==> src/rtl/count_display_pkg.sv <==
// Shared types and constants for the count display driver: scan states,
// the blank pattern and the decimal-digit segment table (active-high).
package count_display_pkg;

   typedef enum logic [0:0] {
      S_ONES = 1'b0,
      S_TENS = 1'b1
   } scan_state_t;

   // Active-high pattern with no segment lit; polarity is applied at the output.
   localparam logic [6:0] SEG_BLANK = 7'h00;

   // Bit order {g,f,e,d,c,b,a}, lit segments as 1.
   localparam logic [6:0] SEG_LUT [0:9] = '{
      7'h3F, 7'h06, 7'h5B, 7'h4F, 7'h66,
      7'h6D, 7'h7D, 7'h07, 7'h7F, 7'h6F
   };

endpackage

==> src/rtl/seg7_decoder.sv <==
// Combinational decimal digit to active-high 7-segment pattern.
// Codes above 9 decode to a blank digit.
module seg7_decoder
   import count_display_pkg::*;
(
   input  logic [3:0] digit,
   output logic [6:0] pattern
);

   always_comb begin
      pattern = SEG_BLANK;
      if (digit <= 4'd9) pattern = SEG_LUT[digit];
   end

endmodule

==> src/rtl/count_display_driver.sv <==
// Two-digit multiplexed 7-segment driver for a 0..15 count, with 15->5 wrap
// detection. Optional build macro: LEADING_ZERO_BLANK_EN (blank a zero tens digit).
module count_display_driver
   import count_display_pkg::*;
#(
   parameter int REFRESH_DIV    = 50000,
   parameter bit SEG_ACTIVE_LOW = 1'b1,
   parameter bit AN_ACTIVE_LOW  = 1'b1
) (
   input  logic       clk,
   input  logic       reset,
   input  logic [3:0] count,
   output logic [6:0] seg,
   output logic [1:0] an,
   output logic       wrap_pulse
);

   localparam int              PW      = (REFRESH_DIV > 1) ? $clog2(REFRESH_DIV) : 1;
   localparam logic [PW-1:0]   PS_LAST = PW'(REFRESH_DIV - 1);
   localparam logic [6:0]      SEG_OFF = SEG_ACTIVE_LOW ? ~SEG_BLANK : SEG_BLANK;
   localparam logic [1:0]      AN_OFF  = AN_ACTIVE_LOW ? 2'b11 : 2'b00;

   logic [3:0]    count_q;
   logic [PW-1:0] prescaler;
   logic          tick;
   scan_state_t   state;
   logic          tens_s;
   logic [3:0]    ones_s;
   logic [3:0]    digit;
   logic [6:0]    pattern;
   logic [6:0]    seg_lit;
   logic [1:0]    an_en;

   assign tick = (prescaler == PS_LAST);

   always_comb begin
      digit   = (state == S_TENS) ? {3'b000, tens_s} : ones_s;
      an_en   = (state == S_TENS) ? 2'b10 : 2'b01;
      seg_lit = pattern;
`ifdef LEADING_ZERO_BLANK_EN
      if ((state == S_TENS) && !tens_s) begin
         an_en   = 2'b00;
         seg_lit = SEG_BLANK;
      end
`else
`endif
   end

   seg7_decoder u_dec (
      .digit   (digit),
      .pattern (pattern)
   );

   always_ff @(posedge clk) begin
      if (reset) begin
         count_q    <= 4'd0;
         prescaler  <= '0;
         state      <= S_ONES;
         tens_s     <= 1'b0;
         ones_s     <= 4'd0;
         seg        <= SEG_OFF;
         an         <= AN_OFF;
         wrap_pulse <= 1'b0;
      end else begin
         count_q   <= count;
         prescaler <= tick ? '0 : prescaler + PW'(1);
         if (tick) begin
            state <= (state == S_ONES) ? S_TENS : S_ONES;
            // A new frame starts: freeze both digits so they cannot tear.
            if (state == S_TENS) begin
               tens_s <= (count_q >= 4'd10);
               ones_s <= (count_q >= 4'd10) ? count_q - 4'd10 : count_q;
            end
         end
         seg        <= SEG_ACTIVE_LOW ? ~seg_lit : seg_lit;
         an         <= AN_ACTIVE_LOW ? ~an_en : an_en;
         wrap_pulse <= (count_q == 4'd15) && (count == 4'd5);
      end
   end

endmodule
==> config.mk <==
export PLATFORM = ihp-sg13g2
export DESIGN_NAME = count_display_driver
export DESIGN_NICKNAME = d
export VERILOG_FILES = /design/src/rtl/count_display_pkg.sv /design/src/rtl/seg7_decoder.sv /design/src/rtl/count_display_driver.sv
export SDC_FILE = /design/constraint.sdc
export NUM_CORES = 1
export LEC_CHECK = 0
export ABC_AREA = 0
export BUFFER_PORTS_ARGS = -buffer_cell sg13g2_buf_2
export CORE_AREA = 30 30 108 111
export CTS_BUF_LIST = sg13g2_buf_8 sg13g2_buf_16
export DETAILED_ROUTE_END_ITERATION = 6
export DIE_AREA = 0 0 138 141
export GPL_ROUTABILITY_DRIVEN = 0
export GPL_TIMING_DRIVEN = 1
export PLACE_DENSITY = 0.83
export SYNTH_ARGS = -nofsm -noshare
export SYNTH_HDL_FRONTEND = slang
export SYNTH_SLANG_ARGS = --single-unit
==> constraint.sdc <==
create_clock -name clk -period 1.6 [get_ports clk]
set_input_delay 0 -clock clk [delete_from_list [all_inputs] [get_ports clk]]
set_output_delay 0 -clock clk [all_outputs]
set_load 0.05 [all_outputs]
; ---- After elaboration in Yosys (flattened, before gate mapping)
; Memories as Yosys holds them, arrays and structs flattened.
; Cells that the tools add are included.
[totals]
in_bits = 6
output_inout_bits = 10
memories = 1
mem_bits_rw = 0
elab_cells = 30
latch_bits = 0
ff_bits = 36
romBits = 112
[mem_list]
columns = name, depth, width, rd, rd_clocked_by_memory_dff, wr, line_no
row1 = (no name shown), 16, 7, 1, 0, 0, seg7_decoder.sv:12  ; if (digit <= 4'd9) pattern = SEG_LUT[digit];
[op_classes]
addsub = 2
muxes = 7
eq_ne = 3
mul = 0
n_shift = 0
n_reduce_logical = 3
n_div = 0
n_lt_le_gt_ge = 3
n_bitwise = 3
[op_table]
columns = op, count
row1 = $mux W7, 3
row2 = $add A16 B1 Y16 const B, 1
row3 = $eq A16 B16 Y1 const B, 1
row4 = $mux W4, 2
row5 = $not A7 Y7, 1
row6 = $ge A5 B5 Y1 const B, 1
row7 = $not A4 Y5, 1
row8 = $eq A4 B3 Y1 const B, 1
row9 = $eq A4 B4 Y1 const B, 1
row10 = $ge A4 B4 Y1 const B, 1
row11 = $le A4 B4 Y1 const B, 1
row12 = $sub A4 B4 Y4 const B, 1
row13 = $mux W2, 1
row14 = $not A2 Y2, 1
row15 = $reduce_and A2 Y1, 1
row16 = $reduce_or A2 Y1, 1
row17 = $logic_and A1 B1 Y1, 1
row18 = $mux W1, 1

; ---- Depth between registers and ports, before layout
; Gate-level depths: netlist of run 1.
[logic_depth]
ltp_word = 7
ltp_mapped = 6
mapped_depth_nobuf = 4

; ---- Cells and area by module
; Synthesis of run 1 repeated with hierarchy kept, for this count alone.
[hier_totals]
hier_cells = 176
hier_area_um2 = 3158.8
[by_module_without_submodules]
columns = mod, area_each_um2, seq_area_each_um2, cells_each, n_inst
row1 = count_display_driver, 2955.7, 1763.6, 153, 1
row2 = seg7_decoder, 203.1, 0.0, 23, 1

; ---- Least setup slack after synthesis of run 1
; OpenSTA, ideal clock, no wires.
[synth_path]
kind = reg2reg
start = register prescaler[1]
end = register ones_s[0]
setup_slack_ns = 0.484
stages_incl_launch_ff = 7
t_required_ns = 1.482
setup_ns = 0.118
t_arrival_ns = 0.998
cell_sequence = dfrbpq_1 -> nand4_1 -> buf_4 -> or4_1 -> or3_1 -> buf_4 -> mux2_1
[synth_via]
elab_chain_len = 2
[synth_lines]
columns = element, line_no
row1 = start: declaration, count_display_driver.sv:24  ; logic [PW-1:0] prescaler;
row2 = start signal: assignment, count_display_driver.sv:66  ; prescaler <= tick ? '0 : prescaler + PW'(1);
row3 = $eq A16 B16 Y1, count_display_driver.sv:34  ; assign tick = (prescaler == PS_LAST);
row4 = $reduce_and A2 Y1 (no line), n/a
row5 = end signal: assignment, count_display_driver.sv:72  ; ones_s <= (count_q >= 4'd10) ? count_q - 4'd10 : count_q;
row6 = end: declaration, count_display_driver.sv:28  ; logic [3:0] ones_s;
; No other way between the ends.
; A chain may end at the register's enable or synchronous reset.

; ---- Worst setup path in the final report of run 1
[layout_path]
start = register prescaler[1]
end = register prescaler[15]
[layout_via]
elab_chain_len = 2
elab_cells_between_ends = 3
[layout_lines]
columns = element
row1 = "parallel branches: the longest is 2 deep, another holds $add A16 B1 Y16"
; Parallel ways; which one is timed is not known.

==> flow_summary.ini, run 1 <==
[global_routing]
grt_pass1_wl_um = 7520
grt_antenna_before_repair = 0
grt_max_degree = 9
use_metal4_pct = 0
grt_pass1_vias = 1298
top_usage_layer = Metal2
overflow = 0
grt_usage_pct = 3.50
use_metal2_pct = 9.83
metal3_usage_pct = 4.80

[power_and_ir_drop]
sequentialPowerShare_pct = 62.9
p_int_mw = 1.68
p_sw_share_pct = 14.6
ir_worst_vdd_v = 0.00639
combPwrFrac_pct = 3.9
leakagePower_nw = 163
powerDensity_mw_per_mm2 = 500
clkPwrFrac_pct = 33.3
finalPower_mw = 1.96
power_switching_mw = 0.288

[timing]
slew_headroom_pct = 84.9
setup_ws_ns = 0.369
fin_crit_sh_pct = 76.9
maxSlewViolCount = 0
tns_ns = 0
worstMarginPinSlew_ns = 0.378
finalCriticalPeriod_ns = 1.23
fmax_mhz = 812
finalHoldViolations = 0
rsz0062_at_grt = false
fin_worst_skew_ns = 0.00181
drv_fanout = 0
setup_viol = 0

[die]
core-area_mm2 = 0.00617
io_pins = 16
die_area_mm2 = 0.0195
rows = 21
initial_core_util_pct = 51.8
taps = 0
die_y_um = 141
die_w_um = 138

[yosys]
netlist_instances = 185
yosysSeqAreaShare_pct = 55.1
synthTopCellsByArea = dfrbpq_1, nor2_1, xnor2_1
synth-seq-cells = 36
synthesis.area_mm2 = 0.00320
postSynthAreaPerCell_um2 = 17.3
yosysTopAreaCellShare_pct = 55.1
ys_warn_count = 1
yosys.area.top_type = dfrbpq_1
synth_cell_types = 28

[cells_and_area]
antenna_cells = 0
nNetsFinal = 259
fillers = 307
area_growth_pct = 22.9
drive_gt1_share_pct = 9.41

[routing]
post-route-drc-count = 0
antenna_left = 0
wire_per_inst_um = 17.7
drt-total-wl_um = 4520
drt-vias-per-instance = 5.09
first_pass_iters = 4
vias = 1299
drtIter0Drc = 80

[clock_tree]
clock_sinks = 36
cts_tree = built
ctsResizeCount = 0
clock_latency_ns = 0.17
cts_made_buffers = 9
clk_pin_slew_ns = 0.03
h-tree-depth = 3
clockRootBuffer = buf_8
clockBufferDepth = 2

[setup_path]
rr_startpoint = prescaler[1]$_SDFF_PP0_
crit_start = prescaler[1]$_SDFF_PP0_
cp-start-kind = register
path_cells = nand4_1 -> or4_1 -> o21ai_1 -> buf_1 -> nor2_1
cpPeakStageDelay_ns = 0.25
cp_max_fo = 8
critPathArrivalTime_ns = 1.28
cp.required_ns = 1.64
crit_slowest_cell = or4_1
worst-setup-path-type = reg -> reg
critPathCaptureType = register

[placed_design]
hpwl_um = 3370
pre_cts_slack_ns = 0.359
port_buffers = 15

[job]
drv_cap = 0

[min_path]
hold_path.class = in -> reg
hp-start = reset

[outcome]
status = finished, final reports clean
-- stage by stage --
stage	util, %	cell area (µm²)	hold slack [ns]	instances
final	63.7	3930	0.0804	255
after global routing	63.7	3930	0.110	255
after detailed placement	57.8	3570	0.162	234
after CTS	63.7	3930	0.0710	255
after floorplan	-	3450	0.0612	220
after global placement	57.8	3570	0.159	234
-- layer usage --
metal | up-vias | routed length, µm | share of wire, %
Metal5 | - | 0 | 0
Metal4 | 0 | 94 | 2.1
Metal3 | 24 | 1820 | 40
Metal2 | 529 | 2610 | 58
Metal1 | 746 | - | -
-- cells in the final DEF (no fill, tap or decap), drive strengths merged --
cell         synthesis  final
buf                 11     34
or4                  2      2
dfrbpq              36     36
nand4                4      4
mux2                 5      5
a21oi                6      6
dlygate4sd3          0      8
xor2                 5      5
nor2                25     25
nand2b               2      2
nand2                9      9
inv                 10     14
and4                 1      1
o21ai               12     12
tiehi                1     36
nand3                4      4
and2                 2      2
nand3b               1      1
and3                 1      1
xnor2               11     11
nor2b               12     12
a22oi                2      2
or3                  2      2
or2                  6      6
a21o                 1      1
nor4                 5      5
nor3                 9      9
-- final timing paths --
path,cells past startpoint,slack (ns),to
setup / recovery,5,0.37,prescaler[15]$_SDFF_PP0_
hold reg to reg,2,0.27,wrap_pulse$_SDFF_PP0_
setup reg to reg,5,0.37,prescaler[15]$_SDFF_PP0_
hold / removal,4,0.08,wrap_pulse$_SDFF_PP0_
-- flip-flops by register name, indices dropped and copies added, names as in the netlist --
name	count
prescaler	16
state	1
count_q	4
tens_s	1
an	2
wrap_pulse	1
ones_s	4
seg	7
-- Yosys cell counts, drive strengths merged --
cell type  instances
nor2b             12
and2               2
a21oi              6
and4               1
or3                2
nand3b             1
nor4               5
nand2b             2
nor2              25
or4                2
and3               1
nor3               9
inv               10
mux2               5
buf               11
nand4              4
tiehi              1
xnor2             11
xor2               5
nand3              4
dfrbpq            36
a21o               1
o21ai             12
a22oi              2
nand2              9
or2                6
-- cell families (layout without fill, tap and decap cells) --
group                  count (synthesis)  count (layout)  synth area share, %
AND/OR/NAND/NOR                       85              85                 23.7
flip-flops                            36              36                 55.1
AO/OA/AOI/OAI                         21              21                 6.18
buffers and inverters                 21              56                 4.71
XOR/XNOR                              16              16                 7.26
multiplexers                           5               5                 2.84
other                                  1              36                0.227
-- worst max-delay path, delay by kind of cell (launching register included) --
| family | cells | cell delay, ns |
|---|---|---|
| flops | 1 | 0.22 |
| compound gates | 1 | 0.22 |
| simple gates | 3 | 0.46 |
| buf+inv | 1 | 0.21 |
-- layout make-up --
class	instances	area (µm²)	share of cell area, %
Inverter	10	54.4	1.39
Timing Repair Buffer	33	339	8.63
Clock buffer	9	212	5.40
Tie cell	36	261	6.65
Sequential cell	36	1760	44.9
Clock inverter	4	21.8	0.554
Multi-Input combinational cell	127	1280	32.5
-- power by group through the flow --
stage / Combinational [mW] / Clock, mW / Sequential (mW)
after global routing: 0.0857 / 0.705 / 1.24
after floorplan: 0.0305 / 0 / 1.26
after global placement: 0.0630 / 0 / 1.24
after detailed placement: 0.0639 / 0 / 1.24
after CTS: 0.0758 / 0.670 / 1.23
final: 0.0763 / 0.654 / 1.23
-- repair_timing --
item	4_1_cts	5_1_grt
setup buffers	0	0
endpoints found under the hold margin	5	0
hold buffers	8	0
Note: power is estimated with default switching activity, not from simulation.
==> run 2: changes to the inputs <==
--- a/config.mk
+++ b/config.mk
@@ -7,13 +7,13 @@
 export LEC_CHECK = 0
 export ABC_AREA = 0
 export BUFFER_PORTS_ARGS = -buffer_cell sg13g2_buf_2
-export CORE_AREA = 30 30 108 111
+export CORE_AREA = 30 30 110 113
 export CTS_BUF_LIST = sg13g2_buf_8 sg13g2_buf_16
 export DETAILED_ROUTE_END_ITERATION = 6
-export DIE_AREA = 0 0 138 141
+export DIE_AREA = 0 0 140 143
 export GPL_ROUTABILITY_DRIVEN = 0
 export GPL_TIMING_DRIVEN = 1
-export PLACE_DENSITY = 0.83
+export PLACE_DENSITY = 0.82
 export SYNTH_ARGS = -nofsm -noshare
 export SYNTH_HDL_FRONTEND = slang
 export SYNTH_SLANG_ARGS = --single-unit
==> constraint.sdc (replaced) <==
create_clock -name clk -period 1.1 [get_ports clk]
set_input_delay 0 -clock clk [delete_from_list [all_inputs] [get_ports clk]]
set_output_delay 0 -clock clk [all_outputs]
set_load 0.05 [all_outputs]
==> run 2 against run 1 <==
Design area is 0.97% higher. Clock power is 45% higher. Core utilization is 0.93 points lower. Register-to-register slack worse by 0.32 ns. Largest power group unchanged. Largest cell class unchanged.
==> flow_summary.ini, run 2 (synthesis gave the netlist of run 1 again) <==
[outcome]
status = finished, final reports clean

[die]
io_pins = 16
rows = 21
taps = 0
die_area_mm2 = 0.0200
initial_core_util_pct = 50.6
core-area_mm2 = 0.00633
die_y_um = 143
die_w_um = 140

[global_routing]
grt_usage_pct = 3.37
grt_antenna_before_repair = 0
overflow = 0
grt_pass1_vias = 1304
grt_pass1_wl_um = 7420
grt_max_degree = 9

[setup_path]
cpPeakStageDelay_ns = 0.25
cp_max_fo = 5
path_cells = nand2_1 -> or4_1 -> or3_2 -> mux2_1
cp-start-kind = register
cp.required_ns = 1.15
reg2reg_slack_ns = 0.05
crit_slowest_cell = or4_1
critPathArrivalTime_ns = 1.10
critPathCaptureType = register
worst-setup-path-type = reg -> reg

[timing]
drv_fanout = 0
slew_headroom_pct = 91.7
fin_worst_skew_ns = 0.00160
setup_viol = 0
rsz0062_at_grt = true
worstMarginPinSlew_ns = 0.208
maxSlewViolCount = 0
finalHoldViolations = 0
fmax_mhz = 952
finalCriticalPeriod_ns = 1.05
fin_crit_sh_pct = 95.4

[power_and_ir_drop]
leakagePower_nw = 167
ir_worst_vdd_v = 0.00599
finalPower_mw = 2.85
powerDensity_mw_per_mm2 = 719

[clock_tree]
h-tree-depth = 3
clockRootBuffer = buf_8
clock_sinks = 36
clock_latency_ns = 0.17
cts_setup_buffers = 0
clockBufferDepth = 2
clk_pin_slew_ns = 0.03
cts_made_buffers = 9
cts_tree = built

[cells_and_area]
nNetsFinal = 266
fillers = 327
largestRegisters = prescaler: 16 flops, seg: 7 flops
final_common_cell = tiehi
post_layout_nonfiller_instances = 262
largest_reg_flops = 16
antenna_cells = 0
final_cell_mix = tiehi, dfrbpq_1, nor2_1
fin_area_mm2 = 0.00397
area_growth_pct = 24.0
multi_input_area_mm2 = 0.00128
regMostFlops = prescaler
drive_gt1_share_pct = 12.2
regArea_mm2 = 0.00177

[placed_design]
hpwl_um = 3240
postPlaceCellArea_mm2 = 0.00365
place_inst = 244
port_buffers = 15

[routing]
metal3_wirelength_um = 1900
antenna_left = 0
vias = 1337
drt-total-wl_um = 4510
post-route-drc-count = 0
wl_metal4_um = 102
drtIter0Drc = 51
wire_per_inst_um = 17.2
wl_metal2_um = 2510
first_pass_iters = 4
drt-vias-per-instance = 5.10

[job]
drv_cap = 0

[min_path]
hold_path.class = reg -> reg
run 2: cell count changes in the layout (fill, tap and decap cells not counted), sizes merged:
cell,change
buf,+10
dlygate4sd3,-3
run 2: report_power, final:
part           total [mW]  internal [mW]  switching [mW]
logic               0.113         0.0431          0.0704
clock network       0.948          0.610           0.338
registers            1.79           1.79         0.00795
total                2.85           2.44           0.416
run 2: worst paths after layout:
| kind | start | to | cells past startpoint |
|---|---|---|---|
| worst max-delay path | prescaler[9]$_SDFF_PP0_ | ones_s[2]$_SDFFE_PP0P_ | 4 |
| worst min-delay path | count_q[0]$_SDFF_PP0_ | wrap_pulse$_SDFF_PP0_ | 2 |
| worst max register to register | prescaler[9]$_SDFF_PP0_ | ones_s[2]$_SDFFE_PP0P_ | 4 |
| worst min register to register | count_q[0]$_SDFF_PP0_ | wrap_pulse$_SDFF_PP0_ | 2 |
run 2: per-layer routing:
metal	vias to the layer above	share of wire, %	track usage (%)
Metal2	557	56	9.08
Metal5	-	0	0
Metal4	0	2.3	0
Metal3	21	42	4.94
Metal1	759	-	-
run 2: critical path: cells and delay by family, from the launching register on:
family,cells,cell delay (ns)
AND/OR/NAND/NOR,3,0.59
flip-flops,1,0.20
multiplexers,1,0.15
run 2: per-stage QoR:
step | util (%) | setup TNS (ns) | hold slack [ns] | setup WS (ns)
3_3_place_gp | 57.6 | 0 | 0.153 | 0.0671
6_report | 62.7 | 0 | 0.322 | 0.0501
2_1_floorplan | - | 0 | 0.0612 | 0.00935
5_1_grt | 62.7 | -0.00479 | 0.341 | -0.00398
4_1_cts | 62.6 | 0 | 0.276 | 0.00767
3_5_place_dp | 57.6 | 0 | 0.158 | 0.0236
run 2: final cells by class:
type,count,share of cell area [%]
sequential,36,44.5
inverter,10,1.37
clock buffer,9,5.35
tie,36,6.58
clock inverter,4,0.549
timing repair buffer,40,9.37
multi-input combinational,127,32.2
run 2: what timing repair did:
action / in CTS / in global routing
endpoints found under the setup margin: 0 / 17
resized for setup: 0 / 4
hold buffers: 5 / 0
endpoints found under the hold margin: 6 / 0
==> run 3: changes to the inputs <==
--- a/config.mk
+++ b/config.mk
@@ -7,13 +7,14 @@
 export LEC_CHECK = 0
 export ABC_AREA = 0
 export BUFFER_PORTS_ARGS = -buffer_cell sg13g2_buf_2
-export CORE_AREA = 30 30 110 113
+export CORE_AREA = 30 30 109 112
 export CTS_BUF_LIST = sg13g2_buf_8 sg13g2_buf_16
 export DETAILED_ROUTE_END_ITERATION = 6
-export DIE_AREA = 0 0 140 143
+export DIE_AREA = 0 0 139 142
 export GPL_ROUTABILITY_DRIVEN = 0
 export GPL_TIMING_DRIVEN = 1
-export PLACE_DENSITY = 0.82
+export PLACE_DENSITY = 0.83
 export SYNTH_ARGS = -nofsm -noshare
 export SYNTH_HDL_FRONTEND = slang
+export SYNTH_HIERARCHICAL = 1
 export SYNTH_SLANG_ARGS = --single-unit
==> run 3 against run 2 <==
Final cell count decreased by 1.9%. Core utilization is 0.53 points higher. Setup slack worse by 0.010 ns. Hold slack lost 0.23 ns. Design area down 0.37%. Synthesized cell count fell by 4.9%. Area after synthesis is 1.2% lower.
==> flow_summary.ini, run 3 <==
[global_routing]
grt_antenna_before_repair = 0
grt_max_degree = 9
grt_usage_pct = 3.44
overflow = 0
grt_pass1_vias = 1311
grt_pass1_wl_um = 7500

[timing]
fin_worst_skew_ns = 0.00255
hold_slack_ns = 0.0882
worstMarginPinSlew_ns = 0.275
finalHoldViolations = 0
tns_ns = 0
maxSlewViolCount = 0
finalCriticalPeriod_ns = 1.06
rsz0062_at_grt = true
fmax_mhz = 943
setup_viol = 0
setup_ws_ns = 0.0400
fin_crit_sh_pct = 96.4
drv_fanout = 0
slew_headroom_pct = 89.0

[yosys]
synthMuxAreaShare_pct = 3.45
yosysSeqAreaShare_pct = 55.8
synth-compound-area-share_pct = 3.79
synth_comb_area_leader = simple AND/OR/NAND/NOR gates
synthXorXnorAreaFrac_pct = 7.35
yosysTopAreaCellShare_pct = 55.8
synthTopCellsByArea = dfrbpq_1, nor2_1, nor2b_1
synth-seq-cells = 36
postSynthAreaPerCell_um2 = 17.9
synth_cell_types = 28
netlist_top_cells_count = dfrbpq_1, nor2_1, nor2b_1
synthSimpleGateAreaFrac_pct = 26.2
yosys.area.top_type = dfrbpq_1
ys_warn_count = 4
ys.flop_type = dfrbpq_1
yosysMostFrequentCell = dfrbpq_1
synthesis.area_mm2 = 0.00316
netlist_instances = 176

[cells_and_area]
regMostFlops = prescaler
antenna_cells = 0
drive_gt1_share_pct = 13.6
nNetsFinal = 261
largest_reg_flops = 16
fin_area_mm2 = 0.00395
area_growth_pct = 25.2
final_cell_mix = tiehi, dfrbpq_1, nor2_1
final_common_cell = tiehi
largestRegisters = prescaler: 16 flops, seg: 7 flops
fillers = 318

[clock_tree]
h-tree-depth = 3
clockBufferDepth = 2
cts_made_buffers = 9
clk_pin_slew_ns = 0.03
clock_sinks = 36
clock_latency_ns = 0.17
cts_tree = built
cts_setup_buffers = 0
clockRootBuffer = buf_8

[routing]
wl_metal4_um = 28
drtIter0Drc = 79
post-route-drc-count = 0
wl_metal2_um = 2600
antenna_left = 0
first_pass_iters = 4
vias = 1272
metal3_wirelength_um = 1740
wire_per_inst_um = 17.0
drt-total-wl_um = 4370
drt-vias-per-instance = 4.95

[job]
drv_cap = 0

[placed_design]
port_buffers = 15
postPlaceCellArea_mm2 = 0.00363
hpwl_um = 3230
pre_cts_slack_ns = -0.00529

[power_and_ir_drop]
p_int_mw = 2.44
powerDensity_mw_per_mm2 = 727
sequentialPowerShare_pct = 62.4
power_switching_mw = 0.433
p_sw_share_pct = 15.1
combPwrFrac_pct = 4.0
leakagePower_nw = 164
ir_worst_vdd_v = 0.00430
clkPwrFrac_pct = 33.6

[setup_path]
cp-start-kind = register
cp_max_fo = 5
worst-setup-path-type = reg -> reg
critPathArrivalTime_ns = 1.11
cp.required_ns = 1.15
critPathCaptureType = register

[die]
initial_core_util_pct = 50.6
die_y_um = 142
taps = 0
die_w_um = 139
rows = 21
core-area_mm2 = 0.00625
die_area_mm2 = 0.0197
io_pins = 16

[min_path]
hold_path.class = in -> reg

[outcome]
status = finished, final reports clean
## run 3: cells by family (layout without fill, tap and decap cells)
group / count (synthesis) / count (layout)
compound gates: 12 / 12
xor+xnor: 16 / 16
buf+inv: 13 / 59
flops: 36 / 36
mux: 6 / 6
other cells: 1 / 36
simple gates: 92 / 92
## run 3: stage by stage
step / util (%) / total power [mW] / std cells
floorplan: - / 1.88 / 211
global placement: 58.1 / 1.91 / 239
detailed placement: 58.1 / 1.91 / 239
CTS: 63.1 / 2.90 / 257
global route: 63.3 / 2.97 / 257
finish: 63.3 / 2.87 / 257
## run 3: area by class of cell
type	count	area [µm²]	area share, %
clock buffers	9	212	5.37
inverters	6	32.7	0.826
clock inverters	4	21.8	0.551
repair buffers	40	368	9.32
tie cells	36	261	6.61
multi-input cells	126	1290	32.6
flip-flops and latches	36	1770	44.7
## run 3: path summary, 6_finish.rpt
| check | startpoint | endpoint | slack (ns) | cells after the start |
|---|---|---|---|---|
| worst max-delay path | prescaler[2]$_SDFF_PP0_ | tens_s$_SDFFE_PP0P_ | 0.04 | 5 |
| worst min register to register | count_q[0]$_SDFF_PP0_ | wrap_pulse$_SDFF_PP0_ | 0.28 | 2 |
| worst max register to register | prescaler[2]$_SDFF_PP0_ | tens_s$_SDFFE_PP0P_ | 0.04 | 5 |
| worst min-delay path | reset | wrap_pulse$_SDFF_PP0_ | 0.09 | 4 |
## run 3: repair_timing
item | in CTS | in global routing
hold endpoints to repair | 5 | 0
resized for setup | 0 | 5
hold buffers | 5 | 0
setup endpoints to repair | 5 | 13
pin swaps | 1 | 3
## run 3: per-layer routing
layer   vias up  share of wire, %  GRT usage (%)
Metal1      738                 -              -
Metal2      524                60           9.38
Metal3       10                40           4.95
Metal4        0              0.64              0
Metal5        -                 0              0
## run 3: power by group through the flow
stage | Combinational, mW | Sequential [mW] | Clock [mW]
floorplan | 0.0461 | 1.83 | 0
global placement | 0.100 | 1.81 | 0
detailed placement | 0.102 | 1.81 | 0
CTS | 0.113 | 1.79 | 0.992
global route | 0.129 | 1.79 | 1.04
finish | 0.115 | 1.79 | 0.965
## run 3: worst max-delay path, cell delays in order (launching register included)
cell	delay [ns]
dfrbpq_2	0.19
nand4_1	0.16
nor4_2	0.21
nand3_1	0.11
buf_2	0.13
mux2_1	0.14
